File: src/rtl/imem_loader.sv
// imem_loader: byte-stream loader for the instruction memory.
// Accepts bytes over a valid/ready handshake and issues registered byte
// writes starting at a programmable base address. Writes that would land
// outside the memory are consumed without a write and end the load in ERR.
// Optional feature macro: IMEM_LOADER_CHECKSUM_EN builds a modulo-256 running
// sum of written bytes; without it the checksum output is tied to zero.
//
// state | meaning
// IDLE  | waiting for start after reset
// LOAD  | accepting bytes, byte_ready high
// DONE  | all requested bytes written
// ERR   | a byte addressed past the end of memory was consumed
module imem_loader #(
    parameter int MEM_BYTES = 201,
    parameter int LEN_W     = 16
) (
    input  logic             clk,
    input  logic             rst,
    input  logic             start,
    input  logic [63:0]      base_addr,
    input  logic [LEN_W-1:0] length,
    input  logic [7:0]       byte_in,
    input  logic             byte_valid,
    output logic             byte_ready,
    output logic             wr_en,
    output logic [63:0]      wr_addr,
    output logic [7:0]       wr_data,
    output logic             busy,
    output logic             done,
    output logic             load_error,
    output logic [LEN_W-1:0] byte_count,
    output logic [7:0]       checksum
);

    localparam logic [1:0] ST_IDLE = 2'd0;
    localparam logic [1:0] ST_LOAD = 2'd1;
    localparam logic [1:0] ST_DONE = 2'd2;
    localparam logic [1:0] ST_ERR  = 2'd3;

    logic [1:0]       state;
    logic [63:0]      base_q;
    logic [LEN_W-1:0] len_q;
    logic [LEN_W-1:0] count_q;
    logic [LEN_W-1:0] count_inc;
    logic [63:0]      addr_cur;
    logic             in_range;
    logic             handshake;
    logic             start_ok;

    // Handshake, target address and range decode for the byte on the bus.
    always_comb begin
        handshake = byte_valid && (state == ST_LOAD);
        start_ok  = start && (state != ST_LOAD);
        addr_cur  = base_q + 64'(count_q);
        in_range  = addr_cur < 64'(MEM_BYTES);
        count_inc = count_q + LEN_W'(1);
    end

    // Status outputs are pure decodes of the state register.
    always_comb begin
        byte_ready = (state == ST_LOAD);
        busy       = (state == ST_LOAD);
        done       = (state == ST_DONE);
        load_error = (state == ST_ERR);
        byte_count = count_q;
    end

    // State transitions, byte counting and the registered write port.
    always_ff @(posedge clk or posedge rst) begin
        if (rst) begin
            state   <= ST_IDLE;
            base_q  <= '0;
            len_q   <= '0;
            count_q <= '0;
            wr_en   <= 1'b0;
            wr_addr <= '0;
            wr_data <= '0;
        end else begin
            wr_en <= 1'b0;
            if (start_ok) begin
                base_q  <= base_addr;
                len_q   <= length;
                count_q <= '0;
                state   <= (length == '0) ? ST_DONE : ST_LOAD;
            end else if (handshake) begin
                // Out-of-range bytes still count so the source sees progress.
                count_q <= count_inc;
                if (in_range) begin
                    wr_en   <= 1'b1;
                    wr_addr <= addr_cur;
                    wr_data <= byte_in;
                    if (count_inc == len_q) begin
                        state <= ST_DONE;
                    end
                end else begin
                    state <= ST_ERR;
                end
            end
        end
    end

`ifdef IMEM_LOADER_CHECKSUM_EN
    logic [7:0] sum_q;

    // Running sum of in-range bytes, updated on the same edge as wr_en.
    always_ff @(posedge clk or posedge rst) begin
        if (rst) begin
            sum_q <= '0;
        end else if (start_ok) begin
            sum_q <= '0;
        end else if (handshake && in_range) begin
            sum_q <= sum_q + byte_in;
        end
    end

    assign checksum = sum_q;
`else
    assign checksum = 8'h00;
`endif

endmodule
File: config.mk
export PLATFORM = asap7
export DESIGN_NAME = imem_loader
export DESIGN_NICKNAME = d
export VERILOG_FILES = /design/src/rtl/imem_loader.sv
export SDC_FILE = /design/constraint.sdc
export NUM_CORES = 1
export LEC_CHECK = 0
export BUFFER_PORTS_ARGS = -buffer_cell BUFx3_ASAP7_75t_R
export CORE_UTILIZATION = 45
export CORNER = WC
export CTS_CLUSTER_SIZE = 8
export DETAILED_ROUTE_END_ITERATION = 10
export HOLD_SLACK_MARGIN = 10.0
export PLACE_DENSITY = 0.66
export SLEW_MARGIN = 30
export SYNTH_ARGS = -nofsm -noshare
export SYNTH_HDL_FRONTEND = slang
export SYNTH_SLANG_ARGS = --single-unit
File: constraint.sdc
# times in ps, capacitances in fF
create_clock -name clk -period 1357 [get_ports clk]
set_input_delay 203.55 -clock clk [delete_from_list [all_inputs] [get_ports clk]]
set_output_delay 203.55 -clock clk [all_outputs]
set_load 2 [all_outputs]
File: asap7_excerpts/config.mk
# Excerpt of asap7/config.mk
# A value set with ?= is a default, which the design's own settings replace.
export DONT_USE_CELLS          = *x1p*_ASAP7* *xp*_ASAP7*
export DONT_USE_CELLS          += SDF* ICG*
export PLACE_DENSITY ?= 0.60
export MIN_ROUTING_LAYER       ?= M2
export MIN_CLK_ROUTING_LAYER   ?= M4
export MAX_ROUTING_LAYER       ?= M7
File: asap7_excerpts/tech.lef
# Excerpt of asap7/lef/asap7_tech_1x_201209.lef
LAYER M2
  TYPE ROUTING ;
  DIRECTION HORIZONTAL ;
  WIDTH 0.018 ;
  PITCH 0.045 0.036 ;
END M2
LAYER M3
  TYPE ROUTING ;
  DIRECTION VERTICAL ;
  PITCH 0.036 ;
  WIDTH 0.018 ;
END M3
LAYER M4
  TYPE ROUTING ;
  DIRECTION HORIZONTAL ;
  PITCH 0.048 ;
  WIDTH 0.024 ;
END M4
LAYER M5
  TYPE ROUTING ;
  DIRECTION VERTICAL ;
  PITCH 0.048 ;
  WIDTH 0.024 ;
END M5
LAYER M6
  TYPE ROUTING ;
  DIRECTION HORIZONTAL ;
  PITCH 0.064 ;
  WIDTH 0.032 ;
END M6
LAYER M7
  TYPE ROUTING ;
  DIRECTION VERTICAL ;
  PITCH 0.064 ;
  WIDTH 0.032 ;
  TYPE ROUTING ;
  DIRECTION VERTICAL ;
END M7
# Excerpt of asap7/lef/asap7sc7p5t_28_R_1x_220121a.lef
SITE asap7sc7p5t
  CLASS CORE ;
  SIZE 0.054 BY 0.270 ;
END asap7sc7p5t
File: asap7_excerpts/setRC.tcl
# Excerpt of asap7/setRC.tcl
# kohm/um and fF/um, for estimates until the routed wires are extracted.
set_layer_rc -layer M2 -resistance 4.62311E-02 -capacitance 1.84542E-01
set_layer_rc -layer M3 -resistance 3.63251E-02 -capacitance 1.53955E-01
set_layer_rc -layer M4 -resistance 2.03083E-02 -capacitance 1.89434E-01
set_layer_rc -layer M5 -resistance 1.93005E-02 -capacitance 1.71593E-01
set_layer_rc -layer M6 -resistance 1.18619E-02 -capacitance 1.76146E-01
set_layer_rc -layer M7 -resistance 1.25311E-02 -capacitance 1.47030E-01
set_wire_rc -signal -resistance 3.23151E-02 -capacitance 1.73323E-01
set_wire_rc -clock -resistance 5.13971E-02 -capacitance 1.44549E-01
File: asap7_excerpts/cells.lib
/* Excerpt of the cell library that the flow read, with its values unchanged. It holds, for a
   selection of cell families, the type with the most instances after synthesis (run 1). It also
   covers part of the worst setup path after layout (run 1). Some of that path's arcs have their
   delay table, in full. Of an arc's conditions, only those that set its delay on the path are kept.
   The other tables are samples, cut to their first index points. All files have the units and
   conditions of the first. Other cells, attributes and tables are omitted. */
/* asap7/lib/NLDM/asap7sc7p5t_INVBUF_RVT_SS_nldm_220122.lib.gz */
library (asap7sc7p5t_INVBUF_RVT_SS_nldm_211120) {
  delay_model : table_lookup;
  capacitive_load_unit (1,ff);
  leakage_power_unit : "1pW";
  time_unit : "1ps";
  voltage_unit : "1V";
  nom_temperature : 100;
  nom_voltage : 0.63;
  operating_conditions (PVT_0P63V_100C) {
    process : 1;
    temperature : 100;
    voltage : 0.63;
  }
  cell (INVx1_ASAP7_75t_R) {
    area : 0.04374;
    leakage_power () {
      value : 707.158;
    }
    pin (Y) {
      direction : output;
      function : "!A";
    }
    pin (A) {
      direction : input;
      capacitance : 0.578766;
    }
  }
}
/* asap7/lib/NLDM/asap7sc7p5t_OA_RVT_SS_nldm_211120.lib.gz */
library (asap7sc7p5t_OA_RVT_SS_nldm_211120) {
  lu_table_template (delay_template_7x7_x1) {
    variable_1 : input_net_transition;
    variable_2 : total_output_net_capacitance;
  }
  cell (OA21x2_ASAP7_75t_R) {
    area : 0.10206;
    leakage_power () {
      value : 2495.68;
    }
    pin (Y) {
      direction : output;
      function : "(A1 * B) + (A2 * B)";
    }
    pin (A1) {
      direction : input;
      capacitance : 0.513005;
    }
    pin (A2) {
      direction : input;
      capacitance : 0.542924;
    }
    pin (B) {
      direction : input;
      capacitance : 0.531608;
    }
  }
  cell (OAI21x1_ASAP7_75t_R) {
    area : 0.11664;
    pin (Y) {
      direction : output;
      function : "(!A1 * !A2) + (!B)";
      timing () {
        related_pin : "A2";
        timing_sense : negative_unate;
        timing_type : combinational;
        cell_rise (delay_template_7x7_x1) {
          index_1 ("5, 10, 20, 40, 80, 160, 320");
          index_2 ("0.72, 1.44, 2.88, 5.76, 11.52, 23.04, 46.08");
          values ( \
            "15.0176, 19.6374, 28.8024, 47.0691, 83.5024, 156.346, 302.021", \
            "16.3733, 20.9956, 30.1969, 48.4706, 84.9119, 157.78, 303.42", \
            "18.913, 23.5581, 32.7193, 51.0865, 87.5827, 160.341, 305.983", \
            "23.016, 28.2691, 37.8724, 56.1437, 92.663, 165.4, 311.097", \
            "28.5238, 35.1494, 46.5346, 66.335, 102.907, 175.657, 321.127", \
            "35.9965, 44.2445, 58.6975, 82.664, 122.738, 195.824, 341.827", \
            "45.8572, 56.72, 75.1071, 105.351, 154.094, 237.068, 381.341" \
          );
        }
      }
    }
    pin (A1) {
      direction : input;
      capacitance : 1.02824;
    }
    pin (A2) {
      direction : input;
      capacitance : 0.874367;
    }
    pin (B) {
      direction : input;
      capacitance : 1.16756;
    }
  }
}
/* asap7/lib/NLDM/asap7sc7p5t_SEQ_RVT_SS_nldm_220123.lib */
library (asap7sc7p5t_SEQ_RVT_SS_nldm_220123) {
  power_lut_template (passive_power_template_7x1) {
    variable_1 : input_transition_time;
  }
  cell (DFFASRHQNx1_ASAP7_75t_R) {
    area : 0.37908;
    leakage_power () {
      value : 4004.39;
    }
    pin (QN) {
      direction : output;
      function : "IQN";
    }
    pin (CLK) {
      direction : input;
      capacitance : 0.433982;
      internal_power () {
        when : "(!D * !RESETN * !SETN * !QN)";
        rise_power (passive_power_template_7x1) {
          index_1 ("5, 10");
          values ( \
            "0.212268, 0.210696" \
          );
        }
      }
    }
    pin (D) {
      direction : input;
      capacitance : 0.527811;
    }
    pin (RESETN) {
      direction : input;
      capacitance : 0.704025;
    }
    pin (SETN) {
      direction : input;
      capacitance : 1.02641;
    }
    ff (IQN,IQNN) {
      clear : "!SETN";
      clocked_on : "CLK";
      next_state : "!D";
      preset : "!RESETN";
    }
  }
}
/* asap7/lib/NLDM/asap7sc7p5t_SIMPLE_RVT_SS_nldm_211120.lib.gz */
library (asap7sc7p5t_SIMPLE_RVT_SS_nldm_211120) {
  lu_table_template (delay_template_7x7_x1) {
    variable_1 : input_net_transition;
    variable_2 : total_output_net_capacitance;
  }
  cell (NAND2x1_ASAP7_75t_R) {
    area : 0.08748;
    leakage_power () {
      value : 1019.9;
    }
    pin (Y) {
      direction : output;
      function : "(!A) + (!B)";
    }
    pin (A) {
      direction : input;
      capacitance : 0.924899;
    }
    pin (B) {
      direction : input;
      capacitance : 0.924444;
    }
  }
  cell (OR4x1_ASAP7_75t_R) {
    area : 0.10206;
    pin (Y) {
      direction : output;
      function : "(A) + (B) + (C) + (D)";
      timing () {
        related_pin : "C";
        timing_sense : positive_unate;
        timing_type : combinational;
        cell_fall (delay_template_7x7_x1) {
          index_1 ("5, 10, 20, 40, 80, 160, 320");
          index_2 ("0.72, 1.44, 2.88, 5.76, 11.52, 23.04, 46.08");
          values ( \
            "55.8305, 62.1563, 72.2673, 88.9718, 118.536, 174.891, 286.385", \
            "56.8317, 63.1459, 73.2411, 89.9646, 119.531, 175.885, 287.384", \
            "58.7006, 65.0076, 75.1061, 91.827, 121.428, 177.756, 289.253", \
            "62.1578, 68.4598, 78.5703, 95.2756, 124.853, 181.19, 292.716", \
            "68.5641, 74.97, 85.1382, 101.969, 131.607, 187.915, 299.43", \
            "77.4539, 84.1589, 94.863, 112.248, 142.525, 199.155, 310.546", \
            "92.0786, 99.2649, 110.555, 128.498, 159.276, 216.44, 328.729" \
          );
        }
      }
    }
    pin (A) {
      direction : input;
      capacitance : 0.553988;
    }
    pin (B) {
      direction : input;
      capacitance : 0.50988;
    }
    pin (C) {
      direction : input;
      capacitance : 0.505853;
    }
    pin (D) {
      direction : input;
      capacitance : 0.524946;
    }
  }
  cell (XOR2x2_ASAP7_75t_R) {
    area : 0.16038;
    pin (Y) {
      direction : output;
      function : "(A * !B) + (!A * B)";
      timing () {
        related_pin : "B";
        timing_sense : positive_unate;
        timing_type : combinational;
        when : "!A";
        cell_fall (delay_template_7x7_x1) {
          index_1 ("5, 10, 20, 40, 80, 160, 320");
          index_2 ("1.44, 2.88, 5.76, 11.52, 23.04, 46.08, 92.16");
          values ( \
            "40.0681, 45.6265, 54.6293, 70.0737, 98.7059, 154.795, 266.484", \
            "41.4099, 46.9765, 55.9751, 71.4292, 100.062, 156.144, 267.84", \
            "43.7918, 49.3594, 58.36, 73.8197, 102.449, 158.55, 270.237", \
            "48.8182, 54.4002, 63.3976, 78.8618, 107.516, 163.541, 275.221", \
            "57.4808, 63.1645, 72.2694, 87.8805, 116.607, 172.651, 284.334", \
            "69.8479, 75.9453, 85.4894, 101.426, 130.349, 186.54, 298.201", \
            "86.9655, 93.6107, 103.833, 120.37, 149.684, 206.007, 317.966" \
          );
        }
      }
    }
    pin (A) {
      direction : input;
      capacitance : 0.847255;
    }
    pin (B) {
      direction : input;
      capacitance : 0.901156;
    }
  }
}
Cells and area after synthesis (run 1), for the excerpt's cell types
instances and area
  cell type                      count  area of all instances (sq um)
  DFFASRHQNx1                    171    64.823
  OA21x2                         122    12.451
  INVx1                          119    5.205
  NAND2x1                        94     8.223
  OR4x1                          65     6.634
  XOR2x2                         42     6.736
  OAI21x1                        21     2.449
  types not in the excerpt (34)  504    53.086
  all cells                      1138   159.607

Worst setup path after layout (run 1), arc by arc
Extracted parasitics: loads include the wires, and delays are computed at the effective capacitance, not at the whole load.

start of the path
  path type = reg2reg
  clock arrival at the launching flip-flop = 126.2 ps

arc by arc
  cell type    arc        edge in and out  wire delay to the input (ps)  input slew (ps)  fanout  load (fF)  arc delay (ps)
  DFFASRHQNx1  CLK -> QN  rise -> fall     0.0                           26.1             8       6.39       135.5
  INVx1        A -> Y     fall -> rise     0.3                           94.9             4       3.83       60.4
  FAx1         A -> CON   rise -> fall     0.2                           77.6             2       1.86       50.1
  MAJx2        C -> Y     fall -> fall     0.2                           60.7             2       1.70       56.4
  OAI21x1      A2 -> Y    fall -> rise     0.1                           23.7             2       1.64       25.7
  AO221x1      B2 -> Y    rise -> rise     0.1                           35.8             3       3.01       57.6
  AND3x2       B -> Y     rise -> rise     0.7                           53.4             3       3.13       59.6
  NOR2x1       A -> Y     rise -> fall     0.6                           35.5             4       3.62       37.6
  BUFx3        A -> Y     fall -> fall     0.4                           48.4             7       5.83       47.8
  BUFx4f       A -> Y     fall -> fall     1.6                           29.0             8       6.74       40.0
  OR4x1        B -> Y     fall -> fall     1.0                           25.5             1       0.96       59.4
  XOR2x2       B -> Y     fall -> fall     0.1                           24.9             1       0.66       42.0
  OR5x1        D -> Y     fall -> fall     0.1                           16.7             3       1.81       81.8
  OR4x1        C -> Y     fall -> fall     0.2                           38.5             3       3.98       83.8
  BUFx3        A -> Y     fall -> fall     1.9                           58.8             7       5.93       51.3
  NOR2x2       B -> Y     fall -> rise     0.3                           28.9             22      21.32      79.5
  BUFx6f       A -> Y     rise -> rise     8.7                           175.6            23      34.52      85.6
  NOR2x1       B -> Y     rise -> fall     13.8                          107.6            1       0.61       30.2

at the end point
  arrival = 1240.8 ps
  data required time = 1470.4 ps
  path slack = 229.6 ps

==> results.sh, run 1 <==
export IMPL_seq_power_share_pct=38.0
export IMPL_postSynthCellCount=1138
export IMPL_die_height_um=20.8
export IMPL_status="finished clean"
export IMPL_seqCellArea_um2=64.8
export IMPL_yosys_area_share_xor_xnor_pct=8.82
export IMPL_synth_main_ff_cell="DFFASRHQNx1"
export IMPL_cell_area_synth_um2=160
export IMPL_multiInputGateArea_um2=82.7
export IMPL_grt_overflow_total=0
export IMPL_rr_worst_depth=17
export IMPL_critPathLaunchType="flip-flop"
export IMPL_power_switching_share_pct=38.0
export IMPL_syn2layout_area_growth_pct=19.2
export IMPL_slew_limit_headroom_pct=37.4
export IMPL_antenna_left=0
export IMPL_routed_wirelength_um=3570
export IMPL_power_density_cell_area_nw_per_um2=2860
export IMPL_finClkSkew_ps=9.75
export IMPL_gr_usage_m4_pct=2.75
export IMPL_p_leak_nw=2030
export IMPL_fmax_mhz=887
export IMPL_worst_r2r_startpoint="byte_count[1]"
export IMPL_finalSetupViolCount=0
export IMPL_clk_root_buffer_cell="BUFx4"
export IMPL_clock_tree_buffer_depth=2
export IMPL_intPower_w=0.000335
export IMPL_initial_utilization_pct=45.6
export IMPL_synth_simple_gate_area_share_pct=24.4
export IMPL_synth_area_per_cell_um2=0.140
export IMPL_cts_repair_resized=0
export IMPL_vias_in_the_first_global_route=10400
export IMPL_startpoint_of_the_most_critical_hold_path="wr_addr[18]"
export IMPL_final_hold_viol_count=0
export IMPL_clock_sink_count=171
export IMPL_ys_seq_elements=171
export IMPL_post_drt_via_cell_ratio=7.24
export IMPL_grt_max_degree=75
export IMPL_setup_repair_after_global_routing_missed_its_margin="no"
export IMPL_asyncSetResetFlopFracSynth_pct=100
export IMPL_die_w_um=20.8
export IMPL_path_clk_slew_ps=26
export IMPL_setup_total_negative_slack_ps=0
export IMPL_final_fill_count=1919
export IMPL_cts_made_buffers=17
export IMPL_cts_hold_buffers=0
export IMPL_synth_distinct_cells=41
export IMPL_worst_ep_arrival_time_ps=1241
export IMPL_ff2ff_setup_slack_ps=230
export IMPL_detail_route_wl_per_cell_um=2.22
export IMPL_htree_num_levels=4
export IMPL_hold_path_class="flip-flop to flip-flop"
export IMPL_timing_setup_critical_path_class="flip-flop to flip-flop"
export IMPL_groute_usage_overall_pct=9.83
export IMPL_power_frac_clock_pct=18.5
export IMPL_setup_worst_path_end_class="flip-flop"
export IMPL_number_of_iterations_in_the_first_detailed_routing_pass=4
export IMPL_final_cells=1609
export IMPL_initial_detailed_routing_violation_count=322
export IMPL_grt_busiest_layer="M2"
export IMPL_detailedPlacementHpwl_um=2750
export IMPL_groute_layer_m3_usage_pct=18.3
export IMPL_ioPinCount=193
export IMPL_regToRegEndpoint="wr_addr[8]"
export IMPL_post_cts_repair_setup_buffers=0
export IMPL_share_of_the_clock_period_used_by_the_worst_path_pct=83.1
export IMPL_ys_seq_area_share_pct=40.6
export IMPL_clock_tree_from_tritoncts="built"
export IMPL_worstPathRequired_ps=1470
export IMPL_global_route_wire_length_before_repair_um=5460
export IMPL_grt_util_m2_pct=24.8
export IMPL_design_final_nets=1551
export IMPL_tightest_slew_ps=200
export IMPL_std_cell_rows=69
export IMPL_fp_dieArea_um2=434
export IMPL_dp_cells=1566
export IMPL_synth_compound_area_share_pct=17.6
export IMPL_yosys_warnings=1
export IMPL_worst_ir_drop_vdd_mv=0.904
export IMPL_dr_total_vias=11600
export IMPL_portBuffers=184
export IMPL_finalMaxSlewViolations=0
export IMPL_critical_path_max_fanout=23
export IMPL_share_comb_of_total_power_pct=43.5
export IMPL_dominant_combinational_cell_family_by_area_after_synthesis="simple AND/OR/NAND/NOR gates"
export IMPL_insertedDiodeCount=0
export IMPL_drc_errors=0
export IMPL_power_switching_w=0.000207
export IMPL_clock_insertion_delay_at_the_later_pin_of_the_skew_report_ps=128
export IMPL_core_area_um2=350
export IMPL_worstHoldEndpoint="wr_addr[18]"
export IMPL_post_synth_fa_ha_maj_area_fraction_pct=0.950
export IMPL_max_cap_viol_count=0
export IMPL_finalWorstPathRequiredPeriod_ps=1127
export IMPL_drive_gt1_share_pct=37.6
export IMPL_worst_hold_path_num_cells=1
export IMPL_globalplace_congestion=0.596
[layout by cell type, fill, tap and decap left out, drive strengths merged]
master / count
BUF: 233
DFFASRHQN: 171
TIEHI: 171
INV: 126
OA21: 122
NAND2: 94
NOR2: 80
OR4: 65
OR3: 53
AO21: 49
XNOR2: 45
XOR2: 42
OR2: 39
OR5: 26
OAI21: 21
AND2: 20
AND3: 18
AOI21: 13
AOI211: 12
MAJ: 10
AND4: 10
AO32: 8
TIELO: 8
AO221: 7
OA211: 7
OA22: 4
AO211: 2
OAI22: 2
AO22: 2
NAND3: 2
OA31: 2
CKINVDC: 2
OA222: 1
AOI22: 1
NOR3: 1
AO33: 1
FA: 1
[Yosys cell counts, types with 2 or more instances]
library cell	n	area, um^2
OA31x2	2	0.437
OA21x2	122	12.5
NAND3x1	2	0.321
NOR2x1	59	5.16
AND2x2	20	1.75
INVx1	119	5.21
AO221x1	7	1.02
AO32x1	8	0.933
AND4x1	10	1.02
MAJx2	10	1.31
AO22x1	2	0.262
OAI22x1	2	0.292
AOI211x1	12	2.10
OR3x1	53	4.64
NOR2x2	21	3.06
BUFx6f	7	1.02
XNOR2x1	8	1.40
AO211x2	2	0.467
OR4x1	65	6.63
AOI21x1	13	1.52
BUFx3	3	0.262
AO21x1	49	4.29
DFFASRHQNx1	171	64.8
XOR2x2	42	6.74
OA22x2	4	0.583
OA211x2	7	0.816
OR5x1	26	3.03
AND3x1	17	1.49
NAND2x1	94	8.22
BUFx2	76	5.54
XNOR2x2	37	5.93
OAI21x1	21	2.45
OR2x2	39	3.41
[power by group through the flow]
stage / logic [W] / registers (W) / clock network, W
after CTS: 0.000231 / 0.000206 / 0.000102
after global routing: 0.000247 / 0.000210 / 0.000106
after global placement: 0.000228 / 0.000208 / 0
after detailed placement: 0.000230 / 0.000208 / 0
after floorplan: 0.000227 / 0.000182 / 0
final: 0.000236 / 0.000206 / 0.000101
[how the worst max path moves through the flow]
stage                             start     endpoint
after floorplan                     rst    base_q[0]
after global placement    byte_count[1]        wr_en
after detailed placement  byte_count[1]   wr_addr[8]
after CTS                 byte_count[1]        wr_en
after global routing      byte_count[1]  wr_addr[60]
final                     byte_count[1]   wr_addr[8]
[area by class of cell]
type | instances | area share (%)
multi-input cells | 760 | 43.5
flip-flops and latches | 171 | 34.1
repair buffers | 210 | 10.5
tie cells | 179 | 4.12
inverters | 119 | 2.77
clock buffers | 23 | 2.26
well taps | 138 | 2.12
clock inverters | 9 | 0.697
[sequential cells by signal, summed over array words and instances, names as in the netlist]
name	flops
wr_en	1
byte_count	16
base_q	64
wr_data	8
state	2
wr_addr	64
len_q	16
[kinds of logic (layout without fill, tap and decap cells)]
family | after synthesis | count (layout)
buf+inv | 205 | 361
compound gates | 254 | 254
simple gates | 408 | 408
xor+xnor | 87 | 87
fa+ha+maj | 11 | 11
flops | 171 | 171
other cells | 2 | 179
[metal layers]
metal | part of all wire, % | routed length (um)
M2 | 40 | 1420
M3 | 46 | 1630
M4 | 12 | 413
M5 | 3.1 | 110
M6 | 0 | 0
M7 | 0 | 0
[through the flow]
step	instance area [um^2]	power (W)	hold slack [ps]	setup WS [ps]	utilization, %
2_1_floorplan	167	0.000408	82.2	332	-
3_3_place_gp	182	0.000436	87.8	230	51.9
3_5_place_dp	182	0.000438	87.4	261	52.0
4_1_cts	188	0.000539	88.2	255	53.6
5_1_grt	190	0.000562	90.4	204	54.3
6_report	190	0.000543	87.2	230	54.3
[worst max-delay path: stages, from the launching register on]
cell and delay (ps):
DFFASRHQNx1 135, INVx1 60, FAx1 50, MAJx2 56, OAI21x1 26, AO221x1 58, AND3x2 60, NOR2x1 38
BUFx3 48, BUFx4f 40, OR4x1 59, XOR2x2 42, OR5x1 82, OR4x1 84, BUFx3 51, NOR2x2 80
BUFx6f 86, NOR2x1 30
Note: power is estimated with default switching activity, not from simulation.
==> inputs of run 2 (changes only) <==
Settings changed: ABC_AREA set to 1, PLACE_DENSITY 0.66 to 0.68.
Clock period 1357 ps to 980 ps, I/O delays scaled along.
==> results.sh, run 2 <==
export IMPL_power_density_cell_area_nw_per_um2=3360
export IMPL_dp_cells=1969
export IMPL_cts_repair_resized=0
export IMPL_cts_made_buffers=17
export IMPL_dr_total_vias=13600
export IMPL_asyncSetResetFlopFracSynth_pct=100
export IMPL_pre_cts_ws_ps=115
export IMPL_mostFrequentLayoutCells="NOR2x1 (229), INVx1 (221), BUFx3 (184), DFFASRHQNx1 (171), TIEHIx1 (171)"
export IMPL_critical_path_max_fanout=32
export IMPL_grt_max_degree=77
export IMPL_cell_area_synth_um2=193
export IMPL_ys_seq_area_share_pct=33.6
export IMPL_globalplace_congestion=0.639
export IMPL_final_fill_count=2311
export IMPL_std_cell_rows=76
export IMPL_synth_area_per_cell_um2=0.127
export IMPL_largest_registers="base_q: 64 flops, wr_addr: 64 flops"
export IMPL_synth_top_cells_by_area="DFFASRHQNx1 (34%), NOR2x1 (10%), XOR2x2 (7.2%)"
export IMPL_worst_ir_drop_vdd_mv=1.38
export IMPL_worstPathRequired_ps=1082
export IMPL_fin_util_pct=52.7
export IMPL_detailedPlacementHpwl_um=3660
export IMPL_core_area_um2=424
export IMPL_die_w_um=22.7
export IMPL_finalSetupViolCount=0
export IMPL_yosys_warnings=1
export IMPL_vias_in_the_first_global_route=12600
export IMPL_drive_gt1_share_pct=25.4
export IMPL_clock_sink_count=171
export IMPL_final_hold_viol_count=0
export IMPL_hold_path_class="input port to async pin"
export IMPL_final_cells=2007
export IMPL_critPathLaunchType="flip-flop"
export IMPL_portBuffers=184
export IMPL_synth_main_ff_cell="DFFASRHQNx1"
export IMPL_routed_wirelength_um=4420
export IMPL_finalWorstPathRequiredPeriod_ps=878
export IMPL_post_drt_via_cell_ratio=6.77
export IMPL_finClkSkew_ps=12.8
export IMPL_share_of_the_clock_period_used_by_the_worst_path_pct=89.6
export IMPL_htree_num_levels=4
export IMPL_number_of_iterations_in_the_first_detailed_routing_pass=4
export IMPL_clk_root_buffer_cell="BUFx4"
export IMPL_antenna_left=0
export IMPL_path_clk_slew_ps=27
export IMPL_global_route_wire_length_before_repair_um=6710
export IMPL_setup_total_negative_slack_ps=0
export IMPL_setup_repair_after_global_routing_missed_its_margin="no"
export IMPL_clock_tree_from_tritoncts="built"
export IMPL_insertedDiodeCount=0
export IMPL_synth_area_leader="DFFASRHQNx1"
export IMPL_detail_route_wl_per_cell_um=2.20
export IMPL_die_height_um=22.7
export IMPL_fin_ws_ps=102
export IMPL_initial_utilization_pct=45.5
export IMPL_cts_hold_buffers=0
export IMPL_most_common_cell_after_layout_fill_and_taps_aside="NOR2x1"
export IMPL_synth_distinct_cells=37
export IMPL_grt_overflow_total=0
export IMPL_yosys_top_cells_count="NOR2x1 (229), INVx1 (224), DFFASRHQNx1 (171)"
export IMPL_status="finished clean"
export IMPL_tightest_slew_ps=199
export IMPL_timing_setup_critical_path_class="flip-flop to flip-flop"
export IMPL_max_cap_viol_count=0
export IMPL_groute_usage_overall_pct=10.5
export IMPL_drc_errors=0
export IMPL_worst_ep_arrival_time_ps=980
export IMPL_postSynthCellCount=1525
export IMPL_clock_insertion_delay_at_the_later_pin_of_the_skew_report_ps=136
export IMPL_ioPinCount=193
export IMPL_ys_seq_elements=171
export IMPL_fp_dieArea_um2=516
export IMPL_share_of_yosys_cell_area_claimed_by_the_top_area_cell_type_pct=33.6
export IMPL_synth_most_common_cell="NOR2x1"
export IMPL_fmax_mhz=1140
export IMPL_design_final_nets=1935
export IMPL_initial_detailed_routing_violation_count=285
export IMPL_clock_tree_buffer_depth=2
export IMPL_setup_worst_path_end_class="flip-flop"
export IMPL_syn2layout_area_growth_pct=15.8
export IMPL_finalMaxSlewViolations=0
export IMPL_post_cts_repair_setup_buffers=0
export IMPL_p_leak_nw=2400
export IMPL_slew_limit_headroom_pct=37.9
-- run 2: changes by cell type in the layout (fill, tap and decap cells not counted), moves of 54 or more --
cell and change:
AND2x2 +54, AND3x1 +64, AO21x1 +54, INVx1 +104, NAND2x1 +65, NOR2x1 +170, OA21x2 -120
-- run 2: report_power, final --
part / switching (W) / internal [W]
clock: 0.0000696 / 0.0000685
combinational: 0.000203 / 0.000168
sequential: 0.0000597 / 0.000180
total: 0.000332 / 0.000417
-- run 2: layout make-up --
cell class	instances	area, um^2	share of cell area [%]
tie	179	7.83	3.50
clock inverter	13	2.52	1.13
timing repair buffer	203	19.2	8.61
multi-input combinational	1040	111	49.6
inverter	230	10.2	4.57
clock buffer	19	3.65	1.63
tap	152	4.43	1.98
sequential	171	64.8	29.0
-- run 2: per-stage QoR --
stage	power (W)	hold WS (ps)	area, um^2
after floorplan	0.000561	101	201
after global placement	0.000606	101	215
after detailed placement	0.000609	101	215
after CTS	0.000748	32.1	222
after global routing	0.000781	25.0	223
final	0.000751	34.1	223
-- run 2: path summary, 6_finish.rpt --
kind | slack (ps) | cells past startpoint | startpoint | to
max | 102 | 17 | byte_count[9] | wr_addr[55]
min | 34 | 2 | rst | wr_addr[59]
max reg2reg | 102 | 17 | byte_count[9] | wr_addr[55]
min reg2reg | 100 | 2 | wr_addr[52] | wr_addr[52]
max in group asynchronous | 708 | 5 | rst | base_q[20]
min in group clk | 38 | 2 | base_addr[2] | base_q[2]
-- run 2: per-layer routing --
metal | routed length (um) | vias to the layer above | share of wire, % | track usage, %
M1 | - | 5209 | - | -
M2 | 1770 | 7543 | 40 | 25.5
M3 | 2110 | 724 | 48 | 20.9
M4 | 430 | 113 | 9.7 | 2.59
M5 | 110 | 0 | 2.5 | 2.23
M6 | 0 | 0 | 0 | 0
M7 | 0 | - | 0 | 0
-- run 2: worst max-delay path, stage by stage (launching register included) --
cell and delay [ps]:
DFFASRHQNx1 149, NOR2x1 62, OA21x2 54, INVx1 19, OAI21x1 39, AOI21x1 53
AOI21x1 47, OAI21x1 44, NOR2x1 34, OAI21x1 35, NOR2x1 27, NAND2x1 24
NOR2x1 24, NAND2x2 31, NOR2x2 26, NAND2x2 43, BUFx5 77, AND2x2 46
-- run 2: cell families (layout without fill, tap and decap cells) --
group | count (synthesis) | count (layout) | synth area share (%)
simple gates | 671 | 671 | 34.0
other cells | 2 | 179 | 0.0453
compound gates | 253 | 253 | 13.7
xor+xnor | 113 | 113 | 9.40
flops | 171 | 171 | 33.6
fa+ha+maj | 3 | 3 | 0.242
buf+inv | 312 | 465 | 9.00
